### src/rtl/wb_gpio.sv
// wb_gpio: Wishbone-slave GPIO port, the successor to the fixed 16-bit I/O slave.
// It adds per-pin direction, a synchronised input path, rising/falling edge
// capture into a W1C STATUS register, and a maskable level interrupt.
//
// Optional feature: define WB_GPIO_ATOMIC_EN to add the write-only SET (7),
// CLR (8) and TGL (9) aliases of OUT. When it is undefined, those addresses
// behave as unmapped and no logic is added.
//
// Bus timing: a request is cyc & stb & ~ack. Ack is registered and is a single
// pulse, so a master that holds stb high gets one access every two cycles.
module wb_gpio #(
    parameter int WIDTH       = 16,
    parameter int SYNC_STAGES = 2
) (
    input  logic             clk,
    input  logic             rst,
    input  logic             wb_cyc_i,
    input  logic             wb_stb_i,
    input  logic             wb_we_i,
    input  logic [3:0]       wb_adr_i,
    input  logic [15:0]      wb_dat_i,
    output logic [15:0]      wb_dat_o,
    output logic             wb_ack_o,
    input  logic [WIDTH-1:0] gpio_i,
    output logic [WIDTH-1:0] gpio_o,
    output logic [WIDTH-1:0] gpio_oe,
    output logic             irq_o
);

    // Word addresses inside the I/O window.
    typedef enum logic [3:0] {
        ADR_OUT     = 4'd0,
        ADR_IN      = 4'd1,
        ADR_DIR     = 4'd2,
        ADR_RISE_EN = 4'd3,
        ADR_FALL_EN = 4'd4,
        ADR_STATUS  = 4'd5,
        ADR_MASK    = 4'd6,
        ADR_SET     = 4'd7,
        ADR_CLR     = 4'd8,
        ADR_TGL     = 4'd9
    } reg_addr_e;

    // Register bits above WIDTH read back as zero.
    function automatic logic [15:0] zext(input logic [WIDTH-1:0] v);
        logic [15:0] r;
        r           = '0;
        r[WIDTH-1:0] = v;
        return r;
    endfunction

    // Control/status registers.
    logic [WIDTH-1:0] r_out;
    logic [WIDTH-1:0] r_dir;
    logic [WIDTH-1:0] r_rise_en;
    logic [WIDTH-1:0] r_fall_en;
    logic [WIDTH-1:0] r_status;
    logic [WIDTH-1:0] r_mask;

    // Input synchroniser and edge history.
    logic [WIDTH-1:0] r_sync [SYNC_STAGES];
    logic [WIDTH-1:0] r_prev;

    // Decoded bus request and datapath wires.
    logic             w_req;
    logic             w_wr;
    logic             w_rd;
    logic [WIDTH-1:0] w_wdat;
    logic [WIDTH-1:0] w_sync_q;
    logic [WIDTH-1:0] w_rise;
    logic [WIDTH-1:0] w_fall;
    logic [WIDTH-1:0] w_w1c;
    logic [WIDTH-1:0] w_status_next;
    logic [WIDTH-1:0] w_out_next;
    logic [15:0]      w_rdata;

    // Ack in flight blocks a second request, which gives the 1-of-2 throughput.
    assign w_req    = wb_cyc_i & wb_stb_i & ~wb_ack_o;
    assign w_wr     = w_req & wb_we_i;
    assign w_rd     = w_req & ~wb_we_i;
    assign w_wdat   = wb_dat_i[WIDTH-1:0];
    assign w_sync_q = r_sync[SYNC_STAGES-1];

    assign gpio_o  = r_out;
    assign gpio_oe = r_dir;

    // Edge detection and STATUS next-state; a fresh edge overrides a W1C of the same bit.
    always_comb begin
        // NOTE: every always_comb output gets a default first so no path can infer a latch.
        w_rise        = w_sync_q & ~r_prev & r_rise_en;
        w_fall        = ~w_sync_q & r_prev & r_fall_en;
        w_w1c         = '0;
        if (w_wr && (wb_adr_i == ADR_STATUS)) begin
            w_w1c = w_wdat;
        end
        w_status_next = (r_status & ~w_w1c) | w_rise | w_fall;
    end

    // Next OUT value: plain write, or the atomic aliases when enabled.
    always_comb begin
        w_out_next = r_out;
        if (w_wr) begin
            case (wb_adr_i)
                ADR_OUT: w_out_next = w_wdat;
`ifdef WB_GPIO_ATOMIC_EN
                ADR_SET: w_out_next = r_out | w_wdat;
                ADR_CLR: w_out_next = r_out & ~w_wdat;
                ADR_TGL: w_out_next = r_out ^ w_wdat;
`endif
                default: w_out_next = r_out;
            endcase
        end
    end

    // Read multiplexer; unmapped and write-only addresses read zero.
    always_comb begin
        w_rdata = '0;
        case (wb_adr_i)
            ADR_OUT:     w_rdata = zext(r_out);
            ADR_IN:      w_rdata = zext(w_sync_q);
            ADR_DIR:     w_rdata = zext(r_dir);
            ADR_RISE_EN: w_rdata = zext(r_rise_en);
            ADR_FALL_EN: w_rdata = zext(r_fall_en);
            ADR_STATUS:  w_rdata = zext(r_status);
            ADR_MASK:    w_rdata = zext(r_mask);
            default:     w_rdata = '0;
        endcase
    end

    // Pad synchroniser chain and one-cycle edge history.
    always_ff @(posedge clk or posedge rst) begin
        if (rst) begin
            // NOTE: the synchroniser is a handful of flops, not a RAM, so resetting it is cheap and keeps IN defined after reset.
            for (int i = 0; i < SYNC_STAGES; i++) begin
                r_sync[i] <= '0;
            end
            r_prev <= '0;
        end else begin
            r_sync[0] <= gpio_i;
            for (int i = 1; i < SYNC_STAGES; i++) begin
                r_sync[i] <= r_sync[i-1];
            end
            r_prev <= w_sync_q;
        end
    end

    // Control/status register file; writes land on the edge that raises ack.
    always_ff @(posedge clk or posedge rst) begin
        if (rst) begin
            r_out     <= '0;
            r_dir     <= '0;
            r_rise_en <= '0;
            r_fall_en <= '0;
            r_status  <= '0;
            r_mask    <= '0;
        end else begin
            // NOTE: non-blocking assignments so every register samples pre-edge values.
            r_out    <= w_out_next;
            r_status <= w_status_next;
            if (w_wr) begin
                case (wb_adr_i)
                    ADR_DIR:     r_dir     <= w_wdat;
                    ADR_RISE_EN: r_rise_en <= w_wdat;
                    ADR_FALL_EN: r_fall_en <= w_wdat;
                    ADR_MASK:    r_mask    <= w_wdat;
                    default:     ;
                endcase
            end
        end
    end

    // Bus response and interrupt; read data holds until the next read.
    always_ff @(posedge clk or posedge rst) begin
        if (rst) begin
            wb_ack_o <= 1'b0;
            wb_dat_o <= '0;
            irq_o    <= 1'b0;
        end else begin
            wb_ack_o <= w_req;
            if (w_rd) begin
                wb_dat_o <= w_rdata;
            end
            irq_o <= |(w_status_next & r_mask);
        end
    end

endmodule

### config.mk
export PLATFORM = ihp-sg13g2
export DESIGN_NAME = wb_gpio
export DESIGN_NICKNAME = d
export VERILOG_FILES = /design/src/rtl/wb_gpio.sv
export SDC_FILE = /design/constraint.sdc
export NUM_CORES = 1
export LEC_CHECK = 0
export ABC_AREA = 1
export BUFFER_PORTS_ARGS = -buffer_cell sg13g2_buf_2
export CAP_MARGIN = 10
export CORE_UTILIZATION = 55
export DETAILED_ROUTE_END_ITERATION = 8
export GPL_TIMING_DRIVEN = 1
export PLACE_DENSITY_LB_ADDON = 0.12
export SETUP_SLACK_MARGIN = 0.1
export SLEW_MARGIN = 20
export SYNTH_ARGS = -nofsm -noshare
export SYNTH_HDL_FRONTEND = slang
export SYNTH_SLANG_ARGS = --single-unit
export TNS_END_PERCENT = 5
### constraint.sdc
create_clock -name clk -period 4 [get_ports clk]
set_clock_uncertainty 0.15 [all_clocks]
set_input_delay 0.4 -clock clk [delete_from_list [all_inputs] [get_ports clk]]
set_output_delay 0.4 -clock clk [all_outputs]
set_load 0.02 [all_outputs]
==> metrics.md, run 1 <==
| Metric | Value |
|---|---|
| Vias/cell | 6.49 |
| H-tree levels | 5 |
| Mapped Area | 12600 µm² |
| Simple-Gate Fraction of Synth Area | 15.4% |
| Max-cap viol count | 0 |
| Post-synthesis mux area share | 0.718% |
| Die area | 34800 µm² |
| Gate power share | 6.9% |
| Syn Area/Cell | 18.9 µm² |
| Vias in the first global route | 5785 |
| Tap cells | 0 |
| DP HPWL | 19000 µm |
| DR WL/cell | 30.5 µm |
| Final instance area | 15200 µm² |
| Hold Worst Slack | 0.0392 ns |
| Post-synth cell types | 27 |
| Placed cell area | 13500 µm² |
| CTS buffer count | 49 |
| Layout Cells excl Fill | 859 |
| Synthesized flop and latch total | 162 |
| Fin nets | 900 |
| Total GRT Usage | 10.3% |
| GPL Wtd Cong | 0.500 |
| Worst-Skew Late Latency | 0.37 ns |
| CTS Buffer Depth | 3 |
| Initial antenna violation count | 0 |
| Critical Path End Type | register |
| Slew HR | 78.3% |
| Hold WC Path Type | reg -> reg |
| Worst Path Class, Setup | reg -> reg |
| Clk pwr share | 38.7% |
| Drt pass-1 iters | 4 |
| Core area | 22300 µm² |
| Post-Synthesis Cells | 670 |
| Critical Path Start Type | register |
| Die X-Extent | 187 µm |
| Clock slew at reported path FFs | 0.02 ns |
| Compound-Gate Fraction of Synth Area | 15.0% |
| Final min period | 1.75 ns |
| Post-CTS Setup Repair Bufs | 0 |
| Worst-Margin Slew | 0.543 ns |
| Sw Share | 17.5% |
| Pre-CTS setup slack | 1.94 ns |
| Internal power | 3650 µW |
| XOR/XNOR share of the synthesized area | 0% |
| Outcome | finished with violations |
| Total number of vias | 5575 |
| Largest family of logic cells by synthesized area | simple AND/OR/NAND/NOR gates |
| Syn Nets | 711 |
| Max-fanout violation count | 1 |
| Pwr Density | 290 nW/µm² |
| Placed Cells | 792 |
| First-pass GRT wire length | 40500 µm |
| Slew Limit Fails | 0 |
| Io pins | 91 |
| Max Freq | 0.571 GHz |
| Num rows | 39 |
| Setup slack after layout | 2.25 ns |
| Worst EP required | 4.08 ns |
| Fin. Hold Viols | 0 |
| CTS root buf | buf_8 |
| Setup-failing EPs final | 0 |
| Share of cells above drive strength 1 | 22.8% |
| RSZ-0062 raised after global routing | false |
| Peak VDD IR | 2950 µV |
| P_sw | 773 µW |
| Final setup TNS | 0 ns |
| GR Overflow Total | 0 |
| DR iter-0 viols | 420 |
| Detail Route Antenna Nets | 0 |
| WP data arrival | 1.84 ns |
| Die span in y | 187 µm |
| Post-synthesis sequential area ratio | 62.8% |
| I/O Buffers | 90 |
| Synth warnings | 1 |
| Violated checks | fanout limit |
| Initial Util | 56.7% |
| Largest net degree at the start of global routing | 17 |
| Seq pwr share | 54.4% |
| WL final | 26200 µm |
| DRC | 0 |
| Clock sinks | 162 |
| Tcrit/Tclk final | 43.8% |
| CP Max Fanout | 8 |
| Ant diodes | 0 |
| CTS tree | built |
| Layout area overhead | 20.7% |
| Pleak | 0.551 µW |
## state kept, by name, indices dropped and copies added (netlist names), 16 cells and up
register   flops
r_fall_en     16
r_status      16
r_rise_en     16
r_prev        16
wb_dat_o      16
r_sync        16
w_sync_q      16
gpio_oe       16
gpio_o        16
r_mask        16
## synth_stat cells
library cell,count,area [µm²]
nand3_1,19,172
nor3_2,1,16.3
nand2_2,27,294
a221oi_1,13,189
and2_1,5,45.4
a21oi_2,13,189
nand2_1,115,835
buf_8,7,165
nor2_1,15,109
inv_1,53,288
nor2b_1,13,118
nor4_1,2,21.8
nand4_1,6,65.3
a22oi_1,31,336
buf_4,11,160
o21ai_1,98,889
mux2_1,5,90.7
nand2b_1,16,145
buf_1,1,7.26
a21o_1,7,88.9
inv_2,4,29.0
nor2_2,10,109
a21oi_1,23,209
inv_4,1,10.9
nor2b_2,1,12.7
dfrbpq_1,162,7940
buf_2,11,99.8
## what timing repair did
item / in CTS / in global routing
hold endpoints to repair: 16 / 0
gates resized for setup: 0 / 0
hold buffers: 16 / 0
setup endpoints to repair: 0 / 0
## critical path: stages, from the launching register on
cell and delay (ns):
dfrbpq_1 0.19, nor3_2 0.32, buf_1 0.29, nand2_2 0.11, buf_1 0.22, buf_1 0.21
o21ai_1 0.12
## metal layers
layer | wire length [µm] | share of wire, % | GRT usage, % | vias to the layer above
Metal5 | 0 | 0 | 0 | -
Metal4 | 1160 | 4.4 | 0.476 | 0
Metal3 | 11600 | 44 | 16.4 | 157
Metal2 | 13500 | 51 | 25.5 | 2638
Metal1 | - | - | - | 2780
## power by group through the flow
stage               logic [µW]  clock network, µW  registers [µW]
finish                     305               1710            2400
global route               336               1790            2420
CTS                        306               1720            2400
detailed placement         295                  0            2420
global placement           290                  0            2420
floorplan                  149                  0            2450
## worst paths after layout
check,startpoint,to,slack [ns],cells after the start
setup reg to reg,wb_ack_o,r_rise_en[0],2.25,6
hold / removal,r_sync[19],w_sync_q[3],0.04,0
max in group asynchronous,rst,wb_dat_o[4],2.45,7
hold reg to reg,r_sync[19],w_sync_q[3],0.04,0
min in group asynchronous,rst,r_sync[31],0.13,2
setup / recovery,wb_ack_o,r_rise_en[0],2.25,6
## cell usage in the layout (no fill, tap or decap), types with 2 or more instances in the layout
| cell type | netlist | final |
|---|---|---|
| dlygate4sd3_1 | 0 | 16 |
| buf_8 | 7 | 33 |
| nor2_1 | 15 | 15 |
| a21oi_2 | 13 | 13 |
| nor2_2 | 10 | 10 |
| nand2b_1 | 16 | 16 |
| nand2_1 | 115 | 115 |
| dfrbpq_1 | 162 | 162 |
| inv_2 | 4 | 4 |
| a22oi_1 | 31 | 31 |
| nor2b_1 | 13 | 13 |
| nor4_1 | 2 | 2 |
| and2_1 | 5 | 5 |
| a21o_1 | 7 | 7 |
| a21oi_1 | 23 | 23 |
| buf_16 | 0 | 16 |
| mux2_1 | 5 | 5 |
| nand2_2 | 27 | 27 |
| buf_1 | 1 | 62 |
| o21ai_1 | 98 | 98 |
| nand4_1 | 6 | 6 |
| buf_2 | 11 | 90 |
| inv_1 | 53 | 55 |
| a221oi_1 | 13 | 13 |
| nand3_1 | 19 | 19 |
## cells by family after synthesis
family / after synthesis
muxes: 5
AOI/OAI and AO/OA: 185
buffers and inverters: 88
DFF: 162
and+or+nand+nor: 230
## cell type report
type / count / area [µm²]
flip-flops and latches: 162 / 7940
fillers: 1056 / 7050
multi-input cells: 420 / 3940
repair buffers: 168 / 1530
clock buffers: 49 / 1500
inverters: 58 / 328
clock inverters: 2 / 10.9
## through the flow
stage / util [%] / total power [µW]
finish: 68.4 / 4420
global route: 68.4 / 4550
CTS: 68.4 / 4430
detailed placement: 60.4 / 2710
global placement: 60.4 / 2710
floorplan: - / 2600
Power figures use the tool's default switching activity.
==> inputs of run 2 (changes only) <==
--- a/config.mk
+++ b/config.mk
@@ -5,10 +5,10 @@
 export SDC_FILE = /design/constraint.sdc
 export NUM_CORES = 1
 export LEC_CHECK = 0
-export ABC_AREA = 1
+export ABC_AREA = 0
 export BUFFER_PORTS_ARGS = -buffer_cell sg13g2_buf_2
 export CAP_MARGIN = 10
-export CORE_UTILIZATION = 55
+export CORE_UTILIZATION = 51
 export DETAILED_ROUTE_END_ITERATION = 8
 export GPL_TIMING_DRIVEN = 1
 export PLACE_DENSITY_LB_ADDON = 0.12
==> constraint.sdc (replaced) <==
create_clock -name clk -period 1.41 [get_ports clk]
set_clock_uncertainty 0.15 [all_clocks]
set_input_delay 0.141 -clock clk [delete_from_list [all_inputs] [get_ports clk]]
set_output_delay 0.141 -clock clk [all_outputs]
set_load 0.02 [all_outputs]
==> metrics.md, run 2 <==
| Metric | Value |
|---|---|
| Outcome | finished with violations |
| Violated checks | fanout limit, setup timing |
| DR iter-0 viols | 255 (-39%) |
| I/O Buffers | 90 (unchanged) |
| Slew Limit Fails | 0 (unchanged) |
| Worst R2R Start | wb_ack_o |
| DRC | 0 (unchanged) |
| Global Route Metal2 Usage | 23.1% (-2.4 points) |
| Fin nets | 767 (-15%) |
| Peak VDD IR | 17700 µV (+500%) |
| WP data arrival | 1.59 ns (-0.25 ns) |
| Hold WC Path Type | reg -> reg |
| Top-count cell post-synth | dfrbpq_1 |
| Top FF cell, synth | dfrbpq_1 |
| Post-synthesis sequential area ratio | 66.1% (+3.2 points) |
| Synth top cells by count | dfrbpq_1 (162), mux2_1 (96), a22oi_1 (53) |
| Io pins | 91 (unchanged) |
| Worst hold endpoint | w_sync_q[13] |
| H-tree levels | 5 (unchanged) |
| Die area | 35500 µm² (+2.1%) |
| CTS root buf | buf_8 |
| Max-cap viol count | 0 (unchanged) |
| DP HPWL | 17500 µm (-7.9%) |
| DR WL/cell | 33.4 µm (+9.5%) |
| R2r setup slk | -0.09 ns (-2.34 ns) |
| Share of cells above drive strength 1 | 27.5% (+4.7 points) |
| Synthesized flop and latch total | 162 (unchanged) |
| Hold Startpoint | r_sync[29] |
| Setup slack after layout | -0.0948 ns (-2.34 ns) |
| Vias in the first global route | 5183 (-10%) |
| Largest net degree at the start of global routing | 17 (unchanged) |
| Die X-Extent | 188 µm (+1.0%) |
| CTS buffer count | 49 (unchanged) |
| WL final | 24200 µm (-7.5%) |
| GPL Wtd Cong | 0.506 (+1.1%) |
| Yosys top cell area share | 66.1% (+3.2 points) |
| Worst r2r path cells | 9 (+3) |
| Final setup TNS | -0.416 ns (-0.416 ns) |
| Clock sinks | 162 (unchanged) |
| Pleak | 0.612 µW (+11%) |
| Total GRT Usage | 9.26% (-1.1 points) |
| Final instance area | 15800 µm² (+3.8%) |
| Num rows | 40 (+2.6%) |
| Mapped Area | 12000 µm² (-4.9%) |
| Critical Path Start Type | register |
| Die span in y | 188 µm (+1.0%) |
| Grt Metal3 use | 14.7% (-1.7 points) |
| Worst-Margin Slew | 0.255 ns (-0.288 ns) |
| Cell taking the most area after synthesis | dfrbpq_1 |
| Layout area overhead | 31.8% |
| Syn Nets | 526 (-26%) |
| Min-Delay Path Depth | 0 (unchanged) |
| Pre-CTS setup slack | -0.171 ns (-2.11 ns) |
| Drt pass-1 iters | 5 (+1) |
| Layout Utilization | 68.4% (about the same) |
| Core area | 23200 µm² (+3.9%) |
| Clock slew at reported path FFs | 0.03 ns (about the same) |
| R2r endpoint | irq_o |
| Placed cell area | 13500 µm² (+0.22%) |
| Pwr Density | 793 nW/µm² (+170%) |
| Setup-failing EPs final | 36 (+36) |
| Total number of vias | 4806 (-14%) |
| Final min period | 1.50 ns (-0.247 ns) |
| Global Route Metal4 Usage | 0.188% (-0.29 points) |
| Initial Util | 51.9% (-4.8 points) |
| Fin. Hold Viols | 0 (unchanged) |
| Worst EP required | 1.50 ns (-2.58 ns) |
| Tcrit/Tclk final | 107% (+63 points) |
| Detail Route Antenna Nets | 0 (unchanged) |
| Worst Path Class, Setup | reg -> reg |
| First-pass GRT wire length | 37500 µm (-7.5%) |
| Vias/cell | 6.62 (+2.0%) |
| Post-Synthesis Cells | 485 (-28%) |
| Max Freq | 0.665 GHz (+16%) |
| Max-fanout violation count | 1 (unchanged) |
| Initial antenna violation count | 0 (unchanged) |
| Synth warnings | 1 (unchanged) |
| Critical Path End Type | register |
| Tap cells | 0 (unchanged) |
| Worst Setup SP | wb_ack_o |
| Slew HR | 89.8% (+12 points) |
| RSZ-0062 raised after global routing | true |
| CP Max Fanout | 8 (unchanged) |
| CTS tree | built |
| GR Overflow Total | 0 (unchanged) |
| Commonest non-fill, non-tap cell in the layout | dfrbpq_1 |
| CTS Buffer Depth | 3 (unchanged) |
| Worst-Skew Late Latency | 0.37 ns (about the same) |
| Grt peak-use layer | Metal2 |
| Post-synth cell types | 26 (-3.7%) |
| Ant diodes | 0 (unchanged) |
| Syn Area/Cell | 24.8 µm² (+31%) |
| Synth top area cells | dfrbpq_1 (66%), mux2_1 (15%), a22oi_1 (4.8%) |
| Commonest cells after routing, fill and taps aside | dfrbpq_1 (161), buf_2 (102), mux2_1 (96) |
[run 2: cell count changes after synthesis, moves of 12 or more]
cell / delta
o21ai_1: -87
nand4_1: +14
mux2_1: +91
nor2b_1: +16
a21oi_1: -23
inv_1: -40
nor2_1: -12
nand2_1: -93
nand3b_1: +15
a22oi_1: +22
nand2_2: -25
nand3_1: -16
a21oi_2: -13
[run 2: worst max path at each step]
| stage | slack (ns) | cells after the start | to |
|---|---|---|---|
| after floorplan | 0.01 | 7 | irq_o |
| after global placement | -0.13 | 9 | irq_o |
| after detailed placement | -0.17 | 8 | irq_o |
| after CTS | -0.06 | 9 | irq_o |
| after global routing | -0.16 | 9 | irq_o |
| final | -0.09 | 9 | irq_o |
[run 2: cell families (layout without fill, tap and decap cells)]
group           Yosys count  in the layout  share of synthesized area, %
flops                   162            162                          66.1
mux                      96             96                          14.5
buf+inv                  37            278                          2.67
compound gates           78             78                          7.25
simple gates            112            112                          9.50
[run 2: area by class of cell]
class / instances / area [µm²]
clock buffer: 49 / 1500
inverter: 13 / 78.0
timing repair buffer: 214 / 2520
clock inverter: 2 / 10.9
fill: 972 / 7320
multi-input combinational: 286 / 3770
sequential: 162 / 7940
[run 2: per-stage QoR]
stage	power, µW	hold slack (ns)	instances
4_1_cts	12600	0.0165	722
3_5_place_dp	7670	0.0342	637
2_1_floorplan	7280	0.0232	485
5_1_grt	12900	0.0420	726
6_report	12600	0.0399	726
3_3_place_gp	7650	0.0347	637
[run 2: what timing repair did]
item,4_1_cts,5_1_grt
endpoints found under the hold margin,118,0
cloned,0,0
pin swaps,9,0
hold buffers,33,0
setup buffers,1,4
resized for setup,20,11
endpoints found under the setup margin,81,82
[run 2: where the power goes]
group,switching [µW],total (µW),internal [µW]
Sequential,196,6860,6670
Clock,1490,4860,3370
Combinational,391,831,439
Total,2080,12600,10500
[run 2: critical path, stage by stage, from the launching register on]
cell and delay (ns):
dfrbpq_2 0.18, nand3b_1 0.10, buf_4 0.10, nor4_2 0.15, buf_8 0.13, buf_8 0.07, o21ai_1 0.07, a22oi_1 0.11
and4_1 0.21, nand4_1 0.11
[run 2: routing by layer]
metal | routed length (µm) | vias up
Metal1 | - | 2413
Metal2 | 12500 | 2264
Metal3 | 10900 | 127
Metal4 | 841 | 2
Metal5 | 1 | -
==> inputs of run 3 (changes only) <==
--- a/config.mk
+++ b/config.mk
@@ -5,8 +5,7 @@
 export SDC_FILE = /design/constraint.sdc
 export NUM_CORES = 1
 export LEC_CHECK = 0
-export ABC_AREA = 0
-export BUFFER_PORTS_ARGS = -buffer_cell sg13g2_buf_2
+export BUFFER_PORTS_ARGS = -buffer_cell sg13g2_buf_1
 export CAP_MARGIN = 10
 export CORE_UTILIZATION = 51
 export DETAILED_ROUTE_END_ITERATION = 8
==> metrics.md, run 3 (synthesis gave the netlist of run 2 again) <==
| Metric | Value |
|---|---|
| Num rows | 40 (unchanged) |
| Slew HR | 90.0% (+0.15 points) |
| Layout area overhead | 30.6% |
| Die area | 35500 µm² (unchanged) |
| Share of cells above drive strength 1 | 15.6% (-12 points) |
| Die X-Extent | 188 µm (unchanged) |
| CTS root buf | buf_8 |
| Hold Worst Slack | 0.0393 ns (-0.000615 ns) |
| Fin nets | 777 (+1.3%) |
| Critical path buffers and inverters | 6 (+3) |
| Commonest cells after routing, fill and taps aside | dfrbpq_1 (162), buf_1 (141), mux2_1 (96) |
| Worst R2R Start | wb_ack_o |
| Worst r2r path cells | 10 (+1) |
| Setup-failing EPs final | 32 (-11%) |
| WL final | 24300 µm (+0.28%) |
| R2r setup slk | -0.05 ns (+0.05 ns) |
| CTS buffer count | 49 (unchanged) |
| Peak VDD IR | 10500 µV (-41%) |
| Tap cells | 0 (unchanged) |
| Worst-Skew Late Latency | 0.37 ns (about the same) |
| Largest net degree at the start of global routing | 17 (unchanged) |
| DR iter-0 viols | 224 (-12%) |
| Initial Util | 51.9% (unchanged) |
| Worst-path cell chain | nand3b_1 > buf_4 > buf_1 > buf_8 > inv_2 > nand2_2 > nor2b_2 > buf_8 > buf_8 > mux2_1 |
| Worst Path Class, Setup | reg -> reg |
| Core area | 23200 µm² (unchanged) |
| Pleak | 0.612 µW (about the same) |
| Worst EP required | 1.51 ns (about the same) |
| Min-Delay Path Depth | 0 (unchanged) |
| Crit path largest cell delay | 0.17 ns (-0.04 ns) |
| CTS tree | built |
| Drt pass-1 iters | 4 (-1) |
| Pwr Total | 12500 µW (-0.42%) |
| Filler cells | 983 (+1.1%) |
| Critical Path End Type | register |
| Outcome | finished with violations |
| Vias/cell | 6.54 (-1.2%) |
| Commonest non-fill, non-tap cell in the layout | dfrbpq_1 |
| Ant diodes | 0 (unchanged) |
| Final min period | 1.46 ns (-0.0483 ns) |
| DR WL/cell | 33.0 µm (-1.1%) |
| Placed Cells | 644 (+1.1%) |
| Critical Path Start Type | register |
| CP Max Fanout | 5 (-3) |
| Io pins | 91 (unchanged) |
| Pwr Density | 796 nW/µm² (+0.44%) |
| First-pass GRT wire length | 37800 µm (+1.0%) |
| Setup slack after layout | -0.0465 ns (+0.0483 ns) |
| Die span in y | 188 µm (unchanged) |
| Slew Limit Fails | 0 (unchanged) |
| Worst Setup SP | wb_ack_o |
| Final instance area | 15700 µm² (-0.86%) |
| Max-cap viol count | 0 (unchanged) |
| CTS Buffer Depth | 3 (unchanged) |
| Total number of vias | 4812 (+0.12%) |
| Worst-Margin Slew | 0.251 ns (-0.00365 ns) |
| H-tree levels | 5 (unchanged) |
| Slowest library cell on the worst path | dfrbpq_1 |
| Violated checks | fanout limit, setup timing |
| I/O Buffers | 90 (unchanged) |
| Initial antenna violation count | 0 (unchanged) |
| Critical path's top delay family | buffers and inverters |
| DRC | 0 (unchanged) |
| Hold Startpoint | r_sync[24] |
| Fin. Hold Viols | 0 (unchanged) |
| Worst path most repeated cell | buf_8 |
| Detail Route Antenna Nets | 0 (unchanged) |
| Layout Utilization | 67.8% (-0.59 points) |
| Tcrit/Tclk final | 103% (-3.4 points) |
| Total GRT Usage | 9.37% (+0.11 points) |
| Worst hold endpoint | w_sync_q[8] |
| Vias in the first global route | 5222 (+0.75%) |
| R2r endpoint | r_rise_en[3] |
| Clock sinks | 162 (unchanged) |
| GPL Wtd Cong | 0.504 (-0.24%) |
| Layout Cells excl Fill | 736 (+1.4%) |
| Max Freq | 0.687 GHz (+3.3%) |
| GR Overflow Total | 0 (unchanged) |
| Placed cell area | 13400 µm² (-0.43%) |
| RSZ-0062 raised after global routing | true |
| Max-fanout violation count | 1 (unchanged) |
| WP data arrival | 1.55 ns (-0.04 ns) |
| Clock slew at reported path FFs | 0.03 ns (about the same) |
| Hold WC Path Type | reg -> reg |
| DP HPWL | 17700 µm (+1.0%) |
==> run 3: cell count changes in the layout (fill, tap and decap cells not counted), sizes merged <==
cell / previous run / this run
buf: 230 / 240
==> run 3: worst max path at each step <==
stage	to	slack, ns	cells past startpoint
3_5_place_dp	irq_o	-0.17	8
3_3_place_gp	irq_o	-0.12	9
2_1_floorplan	irq_o	0.01	7
5_1_grt	irq_o	-0.17	8
6_report	r_rise_en[3]	-0.05	10
4_1_cts	irq_o	-0.05	8
==> run 3: metrics by stage <==
| stage | TNS (ns) | worst slack [ns] |
|---|---|---|
| floorplan | 0 | 0.0126 |
| CTS | -0.0858 | -0.0462 |
| finish | -0.715 | -0.0465 |
| detailed placement | -4.91 | -0.166 |
| global route | -5.92 | -0.167 |
| global placement | -3.90 | -0.125 |
==> run 3: cell type report <==
| cell class | instances | area, µm² | share of cell area, % |
|---|---|---|---|
| sequential | 162 | 7940 | 50.6 |
| multi-input combinational | 286 | 3780 | 24.1 |
| timing repair buffer | 224 | 2390 | 15.2 |
| clock buffer | 49 | 1500 | 9.58 |
| inverter | 13 | 78.0 | 0.497 |
| clock inverter | 2 | 10.9 | 0.0694 |
==> run 3: timing repair <==
action | 4_1_cts | 5_1_grt
setup endpoints to repair | 81 | 93
cloned | 0 | 0
setup buffers | 2 | 6
pin swaps | 7 | 4
endpoints found under the hold margin | 118 | 0
gates resized for setup | 15 | 10
hold buffers | 33 | 0
==> run 3: per-layer routing <==
layer | GRT usage [%] | up-vias | wire (µm)
Metal1 | - | 2430 | -
Metal2 | 23.3 | 2284 | 12700
Metal3 | 15.1 | 98 | 11000
Metal4 | 0.0502 | 0 | 577
Metal5 | 0 | - | 0
==> run 3: power by group <==
| group | total (µW) | internal (µW) | switching [µW] |
|---|---|---|---|
| sequential | 6860 | 6660 | 193 |
| clock | 4860 | 3360 | 1490 |
| combinational | 783 | 397 | 386 |
